### src/rtl/rtc_bus_reader.sv
`default_nettype none
// ============================================================================
// rtc_bus_reader : runs the multiplexed AD-bus cycles to the external RTC
//   (transfer-command write, then a 9-register scan) and publishes each byte.
//   Optional macro RTC_BCD_CHECK_EN: drop non-BCD bytes and flag bcd_err.
// Revision: 1.0
// ============================================================================
module rtc_bus_reader #(
  parameter int unsigned T_PULSE  = 10,
  parameter int unsigned T_REC    = 5,
  parameter logic [7:0]  CMD_ADDR = 8'hF0
) (
  input  logic       reloj,
  input  logic       resetM,
  input  logic       start,
  input  logic [7:0] ad_in,
  output logic [7:0] ad_out,
  output logic       ad_oe,
  output logic       rtc_ad,
  output logic       rtc_cs_n,
  output logic       rtc_rd_n,
  output logic       rtc_wr_n,
  output logic [3:0] posicion,
  output logic [7:0] dato,
  output logic       read,
  output logic       busy,
  output logic       done
`ifdef RTC_BCD_CHECK_EN
  ,
  output logic       bcd_err
`endif
);

  localparam logic [7:0] PULSE_LAST = 8'(T_PULSE - 1);
  localparam logic [7:0] REC_LAST   = 8'(T_REC - 1);

  typedef enum logic [3:0] {
    IDLE, A_SET, A_PULSE, A_REC, D_SET, D_PULSE, D_REC, PUBLISH, NEXT
  } state_t;

  state_t     state_q, state_d;
  logic       cmd_q, cmd_d;
  logic [3:0] idx_q, idx_d;
  logic [7:0] cnt_q, cnt_d;
  logic [7:0] cap_q, cap_d;
  logic [3:0] pos_q, pos_d;
  logic [7:0] dato_q, dato_d;
  logic       pub_ok;

  logic [7:0] ad_out_q, ad_out_d;
  logic       ad_oe_q, ad_oe_d, rtc_ad_q, rtc_ad_d;
  logic       cs_n_q, cs_n_d, rd_n_q, rd_n_d, wr_n_q, wr_n_d;
  logic       read_q, busy_q, done_q;

  function automatic logic [7:0] reg_addr(input logic [3:0] i);
    case (i)
      4'd0:    return 8'h21;
      4'd1:    return 8'h22;
      4'd2:    return 8'h23;
      4'd3:    return 8'h24;
      4'd4:    return 8'h25;
      4'd5:    return 8'h26;
      4'd6:    return 8'h41;
      4'd7:    return 8'h42;
      4'd8:    return 8'h43;
      default: return 8'h00;
    endcase
  endfunction

  always_comb begin
    state_d = state_q;
    cmd_d   = cmd_q;
    idx_d   = idx_q;
    cnt_d   = cnt_q;
    cap_d   = cap_q;
    pos_d   = pos_q;
    dato_d  = dato_q;
    case (state_q)
      IDLE: if (start) begin
        state_d = A_SET;
        cmd_d   = 1'b1;
        idx_d   = 4'd0;
      end
      A_SET: begin
        state_d = A_PULSE;
        cnt_d   = 8'd0;
      end
      A_PULSE: if (cnt_q == PULSE_LAST) begin
        state_d = A_REC;
        cnt_d   = 8'd0;
      end else cnt_d = cnt_q + 8'd1;
      A_REC: if (cnt_q == REC_LAST) begin
        state_d = D_SET;
        cnt_d   = 8'd0;
      end else cnt_d = cnt_q + 8'd1;
      D_SET: begin
        state_d = D_PULSE;
        cnt_d   = 8'd0;
      end
      D_PULSE: if (cnt_q == PULSE_LAST) begin
        state_d = D_REC;
        cnt_d   = 8'd0;
        if (!cmd_q) cap_d = ad_in;
      end else cnt_d = cnt_q + 8'd1;
      D_REC: if (cnt_q == REC_LAST) begin
        cnt_d = 8'd0;
        if (cmd_q) begin
          cmd_d   = 1'b0;
          state_d = A_SET;
        end else begin
          // dato/posicion load on entry so they are valid alongside read
          state_d = PUBLISH;
          if (pub_ok) begin
            dato_d = cap_q;
            pos_d  = idx_q;
          end
        end
      end else cnt_d = cnt_q + 8'd1;
      // PUBLISH chains straight into the next address phase; NEXT only closes the scan
      PUBLISH: if (idx_q == 4'd8) state_d = NEXT;
      else begin
        idx_d   = idx_q + 4'd1;
        state_d = A_SET;
      end
      NEXT:    state_d = IDLE;
      default: state_d = IDLE;
    endcase
  end

  // Bus pins are registered from the next state so they leave the block glitch-free
  always_comb begin
    ad_out_d = 8'h00;
    ad_oe_d  = 1'b0;
    rtc_ad_d = 1'b1;
    cs_n_d   = 1'b1;
    rd_n_d   = 1'b1;
    wr_n_d   = 1'b1;
    case (state_d)
      A_SET, A_PULSE, A_REC: begin
        ad_oe_d  = 1'b1;
        rtc_ad_d = 1'b0;
        ad_out_d = cmd_d ? CMD_ADDR : reg_addr(idx_d);
        if (state_d == A_PULSE) begin
          cs_n_d = 1'b0;
          wr_n_d = 1'b0;
        end
      end
      D_SET: ad_oe_d = cmd_d;
      D_PULSE: begin
        ad_oe_d = cmd_d;
        cs_n_d  = 1'b0;
        if (cmd_d) wr_n_d = 1'b0;
        else       rd_n_d = 1'b0;
      end
      default: ;
    endcase
  end

  always_ff @(posedge reloj) begin
    if (resetM) begin
      state_q  <= IDLE;
      cmd_q    <= 1'b0;
      idx_q    <= 4'd0;
      cnt_q    <= 8'd0;
      cap_q    <= 8'h00;
      pos_q    <= 4'd0;
      dato_q   <= 8'h00;
      ad_out_q <= 8'h00;
      ad_oe_q  <= 1'b0;
      rtc_ad_q <= 1'b1;
      cs_n_q   <= 1'b1;
      rd_n_q   <= 1'b1;
      wr_n_q   <= 1'b1;
      read_q   <= 1'b0;
      busy_q   <= 1'b0;
      done_q   <= 1'b0;
    end else begin
      state_q  <= state_d;
      cmd_q    <= cmd_d;
      idx_q    <= idx_d;
      cnt_q    <= cnt_d;
      cap_q    <= cap_d;
      pos_q    <= pos_d;
      dato_q   <= dato_d;
      ad_out_q <= ad_out_d;
      ad_oe_q  <= ad_oe_d;
      rtc_ad_q <= rtc_ad_d;
      cs_n_q   <= cs_n_d;
      rd_n_q   <= rd_n_d;
      wr_n_q   <= wr_n_d;
      read_q   <= (state_d == PUBLISH) && pub_ok;
      busy_q   <= (state_d != IDLE);
      done_q   <= (state_d == NEXT);
    end
  end

`ifdef RTC_BCD_CHECK_EN
  logic bcd_err_q;
  assign pub_ok = (cap_q[7:4] <= 4'd9) && (cap_q[3:0] <= 4'd9);
  always_ff @(posedge reloj) begin
    if (resetM)                              bcd_err_q <= 1'b0;
    else if (state_q == IDLE && start)       bcd_err_q <= 1'b0;
    else if (state_d == PUBLISH && !pub_ok)  bcd_err_q <= 1'b1;
  end
  assign bcd_err = bcd_err_q;
`else
  assign pub_ok = 1'b1;
`endif

  assign ad_out   = ad_out_q;
  assign ad_oe    = ad_oe_q;
  assign rtc_ad   = rtc_ad_q;
  assign rtc_cs_n = cs_n_q;
  assign rtc_rd_n = rd_n_q;
  assign rtc_wr_n = wr_n_q;
  assign posicion = pos_q;
  assign dato     = dato_q;
  assign read     = read_q;
  assign busy     = busy_q;
  assign done     = done_q;

endmodule
`default_nettype wire

### config.mk
export PLATFORM = ihp-sg13g2
export DESIGN_NAME = rtc_bus_reader
export DESIGN_NICKNAME = d
export VERILOG_FILES = /design/src/rtl/rtc_bus_reader.sv
export SDC_FILE = /design/constraint.sdc
export NUM_CORES = 1
export LEC_CHECK = 0
export CAP_MARGIN = 30
export CORE_UTILIZATION = 40
export CTS_BUF_LIST = sg13g2_buf_4
export CTS_CLUSTER_DIAMETER = 60
export DETAILED_ROUTE_END_ITERATION = 10
export DONT_BUFFER_PORTS = 1
export GPL_TIMING_DRIVEN = 0
export PLACE_DENSITY_LB_ADDON = 0.05
export SETUP_SLACK_MARGIN = 0.3
export SLEW_MARGIN = 30
export SYNTH_ARGS = -nofsm -noshare
export SYNTH_HDL_FRONTEND = slang
export SYNTH_SLANG_ARGS = --single-unit
### constraint.sdc
create_clock -name reloj -period 1.5 [get_ports reloj]
set_input_delay 0.075 -clock reloj [delete_from_list [all_inputs] [get_ports reloj]]
set_output_delay 0.075 -clock reloj [all_outputs]
set_load 0.02 [all_outputs]
==> results of run 1 <==
[state kept, by name, indices dropped and copies added (netlist names)]
| name | flops |
|---|---|
| busy | 1 |
| rtc_cs_n | 1 |
| cmd_q | 1 |
| read | 1 |
| cnt_q | 8 |
| idx_q | 4 |
| done | 1 |
| ad_out | 6 |
| rtc_wr_n | 1 |
| dato | 8 |
| state_q | 3 |
| rtc_rd_n | 1 |
| posicion | 4 |
| cap_q | 8 |
| rtc_ad | 1 |
| ad_oe | 1 |
[worst max path at each step]
stage | start | end | slack [ns] | depth (start not counted)
after CTS | cnt_q[7]$_SDFFE_PP0P_ | rtc_cs_n$_SDFF_PP1_ | -0.04 | 13
after global routing | cnt_q[6]$_SDFFE_PP0P_ | rtc_cs_n$_SDFF_PP1_ | -0.17 | 13
after global placement | cnt_q[7]$_SDFFE_PP0P_ | rtc_ad$_SDFF_PP1_ | -0.29 | 6
after detailed placement | done$_SDFF_PP0_ | posicion[2]$_SDFFE_PP0P_ | -0.60 | 10
final | cnt_q[6]$_SDFFE_PP0P_ | posicion[2]$_SDFFE_PP0P_ | -0.08 | 10
after floorplan | cnt_q[6]$_SDFFE_PP0P_ | rtc_ad$_SDFF_PP1_ | 0.04 | 6
[cell usage in the layout (no fill, tap or decap), drive strengths merged, types with 6 or more instances in the layout]
cell	count
a21oi	17
and2	9
and3	9
buf	113
dfrbpq	50
inv	14
mux2	22
nand2	15
nand3	11
nand4	6
nor2	25
nor2b	40
nor3	16
o21ai	14
or2	7
tiehi	50
xnor2	8
[power by group]
group	switching [W]	internal (W)
combinational	0.000195	0.000176
clock	0.000321	0.000236
sequential	0.0000401	0.00185
[layer usage]
metal   up-vias  part of all wire [%]  global-route usage [%]
Metal1     1327                     -                       -
Metal2     1077                    51                   15.72
Metal3       74                    43                   10.62
Metal4        2                   5.3                       0
Metal5        -                  0.28                       0
[area by class of cell]
| cell class | count | share of cell area (%) |
|---|---|---|
| Multi-Input combinational cell | 223 | 36.32 |
| Timing Repair Buffer | 88 | 15.16 |
| Sequential cell | 50 | 35.93 |
| Buffer | 20 | 4.074 |
| Inverter | 7 | 0.6614 |
| Tie cell | 51 | 5.397 |
| Clock inverter | 7 | 0.5556 |
| Clock buffer | 9 | 1.905 |
[cell families after synthesis]
family | Yosys count | share of synthesized area, %
mux | 22 | 7.911
simple gates | 150 | 27.29
buf+inv | 27 | 5.034
other cells | 2 | 0.2877
flops | 50 | 48.55
compound gates | 41 | 8.051
xor+xnor | 10 | 2.877
[through the flow]
step / setup TNS, ns / instance area [um2]
6_report: -0.9045 / 6858
4_1_cts: -0.1938 / 6343
3_5_place_dp: -9.095 / 5541
2_1_floorplan: 0 / 5425
5_1_grt: -2.961 / 6858
3_3_place_gp: -4.990 / 5425
[what timing repair did]
action / CTS / global route
hold buffers: 1 / 3
gates resized for setup: 57 / 34
setup buffers: 37 / 31
setup endpoints to repair: 50 / 50
endpoints found under the hold margin: 1 / 3
cloned: 0 / 0
pin swaps: 19 / 29
==> run summary, run 1 <==
non-filler cells, final - 455
share of the clock period used by the worst path - 105.1%
Initial DRC Count - 229
Worst-Skew Late Latency - 0.25 ns
R2R depth - 10
crit path cell chain - nor4_2, buf_2, nand4_1, a221oi_1, buf_1, a21oi_2, nor3_2, buf_8, buf_16, mux2_1
clk sinks - 50
critical path type - flop to flop
initial core utilization - 41.16%
Crit. End Element - flop
slack of the critical path - -0.07664 ns
Worst Hold Path Cells - 2
Top FF cell, synth - dfrbpq_1
Final ANT Viol Nets - 0
GRT Total Usage - 6.438%
I/O pin count - 39
largest cells by area after synthesis - dfrbpq_1 (49%), mux2_1 (7.9%), nor2b_1 (7.2%)
share of the synthesized area in the top cell type - 48.55%
Pre-Repair DR Iteration Count - 4
failing checks - setup timing
Final #Nets - 461
syn_area_per_cell - 16.71 um2
routed wl Metal3 - 4.519 mm
cell row count - 29
H-tree levels - 3
synth warn - 1
Slew @ Worst Pin - 0.2592 ns
Worst slew margin - 89.66%
Clock Skews - 0.01077 ns
min Tclk post-route - 1.577 ns
Hold EP - cap_q[6]$_SDFFE_PP0P_
CTS Buf Count - 9
Total Wirelength - 10.41 mm
die area - 21,700 um2
internal reg-to-reg setup slack - -0.08 ns
most frequent cell after synthesis - dfrbpq_1
Syn Std Cell Area - 5046 um2
Multi-input gate area - 2491 um2
Hold Fails Final Rpt - 0
Critical R2R Launch - cnt_q[6]$_SDFFE_PP0P_
fraction of layout cells with a size suffix above 1 - 20.66%
fillers - 682
antenna violations before repair - 0
Mapped Cells - 302
Worst Hold Launch - ad_in[6]
VDD IR max - 0.003253 V
gpl congestion - 0.4657
drt drc - 0
Req. time, crit path - 1.63 ns
worst reg2reg endpoint - posicion[2]$_SDFFE_PP0P_
Bufs and invs on worst path - 4
Worst path max stage delay - 0.20 ns
first-pass GRT wire length - 15.36 mm
gr ovfl total - 0
Fin Hold WS - 0.02468 ns
static leakage - 378.0 nW
top post-synthesis cells by count - dfrbpq_1 (50), nor2b_1 (40), nor2_1 (25)
Power, Total - 0.002823 W
Register Area - 2464 um2
dpl hpwl - 7.083 mm
vias in the first global route - 2,377
Arr. time, crit path - 1.70 ns
Min-Delay Path Class - input port to flop
Tapcells - 0
Post-Place Cells - 367
Final setup viols - 18
routed length on Metal4 - 552 um
Cell variety after synth - 33
utilization after layout - 55.94%
Pwr Density - 411.6 nW/um2
RSZ-0062 raised after global routing - true
DR WL/cell - 22.87 um
CP top delay family - buffers and inverters
CTS root buf - buf_4
clk buf depth - 2
Vias - 2,480
# diodes - 0
Worst setup SP type - flop
core area - 12,260 um2
die width - 147.3 um
Routed Metal2 length - 5.305 mm
vias per cell - 5.451
worst-path cell with the longest stage delay - dfrbpq_2
max-slew violation count - 0
dpl ws - -0.6004 ns
max-fanout violation count - 0
crit path max fanout - 8
sequential share of the synthesized area - 48.55%
fmax - 634.3 MHz
outcome - finished with violations
largest net degree at the start of global routing - 9
flops & latches, synth - 50
Die Y - 147.3 um
clock-pin transition on the worst setup and hold timing paths - 0.06 ns
max cap viols - 0
Yosys top cell by area - dfrbpq_1
area delta synth->final - 35.92%
CTS tree - done
port bufs - 0
Power figures use the tool's default switching activity.
==> run 2: changes to the inputs <==
- SKIP_LAST_GASP: unset -> 1
==> run summary, run 2 (same netlist as run 1, synthesis figures left out) <==
gpl congestion - 0.4657 (unchanged)
commonest non-fill, non-tap cell in the layout - buf_1 (unchanged)
die width - 147.3 um (unchanged)
Crit. End Element - flop (unchanged)
Logic pwr share - 13.4% (was 13.2%)
fmax - 628.0 MHz (was 634.3 MHz)
clock-pin transition on the worst setup and hold timing paths - 0.05 ns (was 0.06 ns)
vias per cell - 5.435 (was 5.451)
clk sinks - 50 (unchanged)
first-pass GRT wire length - 15.24 mm (was 15.36 mm)
min Tclk post-route - 1.592 ns (was 1.577 ns)
RSZ-0062 raised after global routing - true (unchanged)
Initial DRC Count - 169 (was 229)
Seq pwr share - 67.2% (was 67.1%)
crit path max fanout - 8 (unchanged)
I/O pin count - 39 (unchanged)
Slew @ Worst Pin - 0.2579 ns (was 0.2592 ns)
outcome - finished with violations (unchanged)
most frequent cells in the layout - buf_1 (67), tiehi (50), dfrbpq_1 (43) (was buf_1 (66), tiehi (50), dfrbpq_1 (42))
area delta synth->final - 35.92% (unchanged)
CTS Buf Count - 9 (unchanged)
H-tree levels - 3 (unchanged)
Worst-Skew Late Latency - 0.24 ns (was 0.25 ns)
Net Switching - 0.0005499 W (was 0.0005563 W)
Total Wirelength - 10.49 mm (was 10.41 mm)
Fin Setup TNS - -1.183 ns (was -0.9045 ns)
Arr. time, crit path - 1.71 ns (was 1.70 ns)
Clock Skews - 0.008782 ns (was 0.01077 ns)
Pwr Density - 410.9 nW/um2 (was 411.6 nW/um2)
critical path type - flop to flop (unchanged)
largest net degree at the start of global routing - 9 (unchanged)
Worst setup SP type - flop (unchanged)
static leakage - 378.1 nW (was 378.0 nW)
initial core utilization - 41.16% (unchanged)
dpl hpwl - 7.083 mm (unchanged)
Vias - 2,473 (was 2,480)
drt drc - 0 (unchanged)
Switching Share - 19.51% (was 19.71%)
Fin Hold WS - 0.02612 ns (was 0.02468 ns)
max-fanout violation count - 0 (unchanged)
max-slew violation count - 0 (unchanged)
die area - 21,700 um2 (unchanged)
DR WL/cell - 23.06 um (was 22.87 um)
share of the clock period used by the worst path - 106.2% (was 105.1%)
Die Y - 147.3 um (unchanged)
Cell Int Power - 0.002268 W (was 0.002266 W)
max cap viols - 0 (unchanged)
antenna violations before repair - 0 (unchanged)
cell row count - 29 (unchanged)
# diodes - 0 (unchanged)
clock share of power - 19.4% (was 19.7%)
CTS tree - done (unchanged)
Pre-Repair DR Iteration Count - 4 (unchanged)
Tapcells - 0 (unchanged)
core area - 12,260 um2 (unchanged)
vias in the first global route - 2,383 (was 2,377)
Worst slew margin - 89.71% (was 89.66%)
fraction of layout cells with a size suffix above 1 - 20.66% (unchanged)
Hold Fails Final Rpt - 0 (unchanged)
VDD IR max - 0.003325 V (was 0.003253 V)
clk buf depth - 2 (unchanged)
Req. time, crit path - 1.62 ns (was 1.63 ns)
Min-Delay Path Class - input port to flop (unchanged)
CTS root buf - buf_4 (unchanged)
Final setup viols - 18 (unchanged)
Final ANT Viol Nets - 0 (unchanged)
Final #Nets - 461 (unchanged)
gr ovfl total - 0 (unchanged)
failing checks - setup timing (unchanged)
slack of the critical path - -0.09232 ns (was -0.07664 ns)
port bufs - 0 (unchanged)
GRT Total Usage - 6.383% (was 6.438%)
[run 2: timing repair]
| item | in CTS | in global routing |
|---|---|---|
| hold buffers | 1 | 2 |
| endpoints found under the setup margin | 50 | 50 |
| pin swaps | 19 | 24 |
| gates resized for setup | 55 | 37 |
| endpoints found under the hold margin | 1 | 2 |
| setup buffers | 37 | 32 |
[run 2: layout make-up]
cell class                      count  area, um2
Buffer                             20      279.4
Clock buffer                        9      130.6
Clock inverter                      7      38.10
Fill cell                         683       5401
Inverter                            7      45.36
Multi-Input combinational cell    223       2502
Sequential cell                    50       2462
Tie cell                           51      370.1
Timing Repair Buffer               88       1031
[run 2: worst max-delay path, stage by stage (launching register included)]
cell,delay [ns]
dfrbpq_1,0.24
nor2b_2,0.19
nand4_1,0.20
a221oi_1,0.19
buf_1,0.12
a21oi_2,0.05
nor3_2,0.13
buf_8,0.11
buf_16,0.07
mux2_1,0.15
[run 2: path summary, 6_finish.rpt]
kind                         startpoint                  endpoint  slack (ns)  cells after the start
hold / removal                 ad_in[1]     cap_q[1]$_SDFFE_PP0P_        0.03                      2
setup reg to reg  cnt_q[0]$_SDFFE_PP0P_  posicion[2]$_SDFFE_PP0P_       -0.09                      9
hold reg to reg   cnt_q[3]$_SDFFE_PP0P_     cnt_q[3]$_SDFFE_PP0P_        0.34                      2
setup / recovery  cnt_q[0]$_SDFFE_PP0P_  posicion[2]$_SDFFE_PP0P_       -0.09                      9
[run 2: metrics by stage]
step	power (W)	cells	utilization, %	setup slack (ns)	instance area (um2)
finish	0.002818	455	55.94	-0.09232	6858
global placement	0.002134	351	44.25	-0.2921	5425
detailed placement	0.002142	367	45.20	-0.6004	5541
global route	0.002935	455	55.94	-0.1830	6858
floorplan	0.002079	351	-	0.03927	5425
CTS	0.002774	421	51.49	-0.03548	6312
[run 2: metal layers]
layer | track usage [%] | up-vias | share of wire, % | routed length, um
Metal2 | 15.27 | 1065 | 51 | 5386
Metal4 | 0.1491 | 2 | 5.7 | 599
Metal1 | - | 1331 | - | -
Metal5 | 0 | - | 0.23 | 24
Metal3 | 10.65 | 75 | 43 | 4484
[run 2: power by group through the flow]
stage	logic (W)	clock network [W]	registers (W)
detailed placement	0.000222	0	0.00192
global placement	0.000214	0	0.00192
floorplan	0.000167	0	0.00191
global route	0.000410	0.000631	0.00189
finish	0.000377	0.000548	0.00189
CTS	0.000306	0.000574	0.00189
==> run 3: changes to the inputs <==
- BUFFER_PORTS_ARGS: unset -> -buffer_cell sg13g2_buf_2
- DONT_BUFFER_PORTS: 1 -> unset
- clock period: 1.5 -> 1.8 ns (I/O delays scaled with it)
==> run summary, run 3 (same netlist as run 1, synthesis figures left out) <==
outcome - complete, no violations (was finished with violations)
critical path type - flop to flop (unchanged)
Req. time, crit path - 1.92 ns (was 1.62 ns)
most frequent cells in the layout - buf_1 (81), tiehi (50), buf_2 (47), dfrbpq_1 (47), nor2b_1 (38) (was buf_1 (67), tiehi (50), dfrbpq_1 (43))
die width - 147.3 um (unchanged)
clk buf depth - 2 (unchanged)
GRT Total Usage - 6.781% (was 6.383%)
Final #Nets - 497 (was 461)
antenna violations before repair - 0 (unchanged)
share of the clock period used by the worst path - 96.24% (was 106.2%)
I/O pin count - 39 (unchanged)
Power, Total - 0.002301 W (was 0.002818 W)
clock-pin transition on the worst setup and hold timing paths - 0.06 ns (was 0.05 ns)
max cap viols - 0 (unchanged)
Worst Hold Launch - resetM (was ad_in[1])
H-tree levels - 3 (unchanged)
Post-Place Cells - 403 (was 367)
Die Y - 147.3 um (unchanged)
fillers - 708 (was 683)
Initial DRC Count - 248 (was 169)
die area - 21,700 um2 (unchanged)
static leakage - 372.8 nW (was 378.1 nW)
gr ovfl total - 0 (unchanged)
CTS tree - done (unchanged)
CTS root buf - buf_4 (unchanged)
non-filler cells, final - 490 (was 455)
Total Wirelength - 10.63 mm (was 10.49 mm)
port bufs - 36 (was 0)
largest net degree at the start of global routing - 9 (unchanged)
worst reg2reg endpoint - rtc_wr_n$_SDFF_PP1_ (was posicion[2]$_SDFFE_PP0P_)
Clock Skews - 0.009922 ns (was 0.008782 ns)
# diodes - 0 (unchanged)
drt drc - 0 (unchanged)
Slew @ Worst Pin - 0.4332 ns (was 0.2579 ns)
Worst-Skew Late Latency - 0.24 ns (about the same)
max-fanout violation count - 0 (unchanged)
internal reg-to-reg setup slack - 0.07 ns (was -0.09 ns)
Critical R2R Launch - cnt_q[7]$_SDFFE_PP0P_ (was cnt_q[0]$_SDFFE_PP0P_)
Worst slew margin - 82.72% (was 89.71%)
Final ANT Viol Nets - 0 (unchanged)
Metal4 Resource Use GR - 0.2555% (was 0.1491%)
min Tclk post-route - 1.732 ns (was 1.592 ns)
Worst setup SP type - flop (unchanged)
initial core utilization - 41.16% (unchanged)
placed cell areas - 5851 um2 (was 5541 um2)
dpl hpwl - 7.227 mm (was 7.083 mm)
Worst Hold Path Cells - 3 (was 2)
Finished Cell Area - 6815 um2 (was 6858 um2)
Hold Fails Final Rpt - 0 (unchanged)
Min-Delay Path Class - input port to flop (unchanged)
VDD IR max - 0.003000 V (was 0.003325 V)
first-pass GRT wire length - 16.42 mm (was 15.24 mm)
Final setup viols - 0 (was 18)
Most Crowded Layer GR - Metal2 (unchanged)
commonest non-fill, non-tap cell in the layout - buf_1 (unchanged)
CTS Hold Bufs - 0 (was 1)
fraction of layout cells with a size suffix above 1 - 21.02% (was 20.66%)
cell row count - 29 (unchanged)
Vias - 2,625 (was 2,473)
Pwr Density - 337.7 nW/um2 (was 410.9 nW/um2)
Pre-Repair DR Iteration Count - 4 (unchanged)
vias per cell - 5.357 (was 5.435)
Hold EP - dato[2]$_SDFFE_PP0P_ (was cap_q[1]$_SDFFE_PP0P_)
R2R depth - 15 (was 9)
gpl congestion - 0.4644 (was 0.4657)
vias in the first global route - 2,570 (was 2,383)
max-slew violation count - 0 (unchanged)
Metal3 Use GR - 10.50% (was 10.65%)
core area - 12,260 um2 (unchanged)
area delta synth->final - 35.06% (was 35.92%)
grt Metal2 use - 17.18% (was 15.27%)
Arr. time, crit path - 1.85 ns (was 1.71 ns)
Crit. End Element - flop (unchanged)
CTS Buf Count - 9 (unchanged)
RSZ-0062 raised after global routing - true (unchanged)
clk sinks - 50 (unchanged)
DR WL/cell - 21.70 um (was 23.06 um)
fmax - 577.3 MHz (was 628.0 MHz)
crit path max fanout - 4 (was 8)
Tapcells - 0 (unchanged)
==> run 3: cell count changes in the layout (fill, tap and decap cells not counted), moves of 3 or more <==
cell,before,now
buf_2,13,47
buf_1,67,81
buf_16,6,1
buf_8,12,8
dfrbpq_1,43,47
dfrbpq_2,7,3
dlygate4sd3_1,3,0
nor2_1,19,22
nor2_2,6,3
nor3_1,7,10
nor3_2,9,6
==> run 3: repair_timing <==
item | in CTS | in global routing
setup buffers | 55 | 17
pin swaps | 15 | 10
endpoints found under the hold margin | 0 | 0
gates resized for setup | 32 | 22
endpoints found under the setup margin | 37 | 41
==> run 3: final cells by class <==
type	count	area (um2)	area share, %
Buffer	20	239.5	3.514
Clock buffer	9	130.6	1.917
Clock inverter	6	32.66	0.4792
Inverter	7	45.36	0.6656
Multi-Input combinational cell	223	2431	35.68
Sequential cell	50	2455	36.02
Tie cell	51	370.1	5.431
Timing Repair Buffer	124	1110	16.29
==> run 3: through the flow <==
stage | TNS [ns] | worst slack [ns] | utilization, % | hold WS [ns]
finish | 0 | 0.06766 | 55.59 | 0.08555
global route | -0.06419 | -0.03676 | 55.59 | 0.06328
CTS | 0 | 0.1927 | 53.72 | 0.07146
detailed placement | -1.449 | -0.1703 | 47.73 | 0.3320
global placement | -0.05316 | -0.04132 | 46.78 | 0.2961
floorplan | 0 | 0.2963 | - | 0.2470
==> run 3: metal layers <==
layer / vias up / wire, um
Metal1: 1399 / -
Metal2: 1132 / 5620
Metal3: 92 / 4505
Metal4: 2 / 495
Metal5: - / 11
==> run 3: where the power goes <==
part	internal [W]	switching (W)	total, W
registers	0.00154	0.0000139	0.00156
logic	0.000120	0.000168	0.000287
clock network	0.000195	0.000261	0.000456
total	0.00186	0.000443	0.00230
==> run 3: critical path, stage by stage (launching register included) <==
cell      delay (ns)
dfrbpq_2        0.20
nor4_2          0.21
nand4_1         0.20
buf_1           0.12
buf_1           0.07
buf_1           0.07
buf_1           0.06
buf_1           0.06
buf_1           0.06
buf_1           0.07
buf_1           0.07
buf_1           0.07
and2_1          0.08
or3_1           0.15
nor2_1          0.06
a21oi_1         0.07
==> run 3: how the worst max path moves through the flow <==
| stage | end | start | cells after the start |
|---|---|---|---|
| global route | rtc_wr_n$_SDFF_PP1_ | cnt_q[3]$_SDFFE_PP0P_ | 15 |
| floorplan | ad_out[2]$_SDFF_PP0_ | cnt_q[4]$_SDFFE_PP0P_ | 6 |
| global placement | ad_out[2]$_SDFF_PP0_ | cnt_q[4]$_SDFFE_PP0P_ | 6 |
| CTS | rtc_wr_n$_SDFF_PP1_ | cnt_q[3]$_SDFFE_PP0P_ | 15 |
| detailed placement | posicion[2]$_SDFFE_PP0P_ | done$_SDFF_PP0_ | 10 |
| finish | rtc_wr_n$_SDFF_PP1_ | cnt_q[7]$_SDFFE_PP0P_ | 15 |
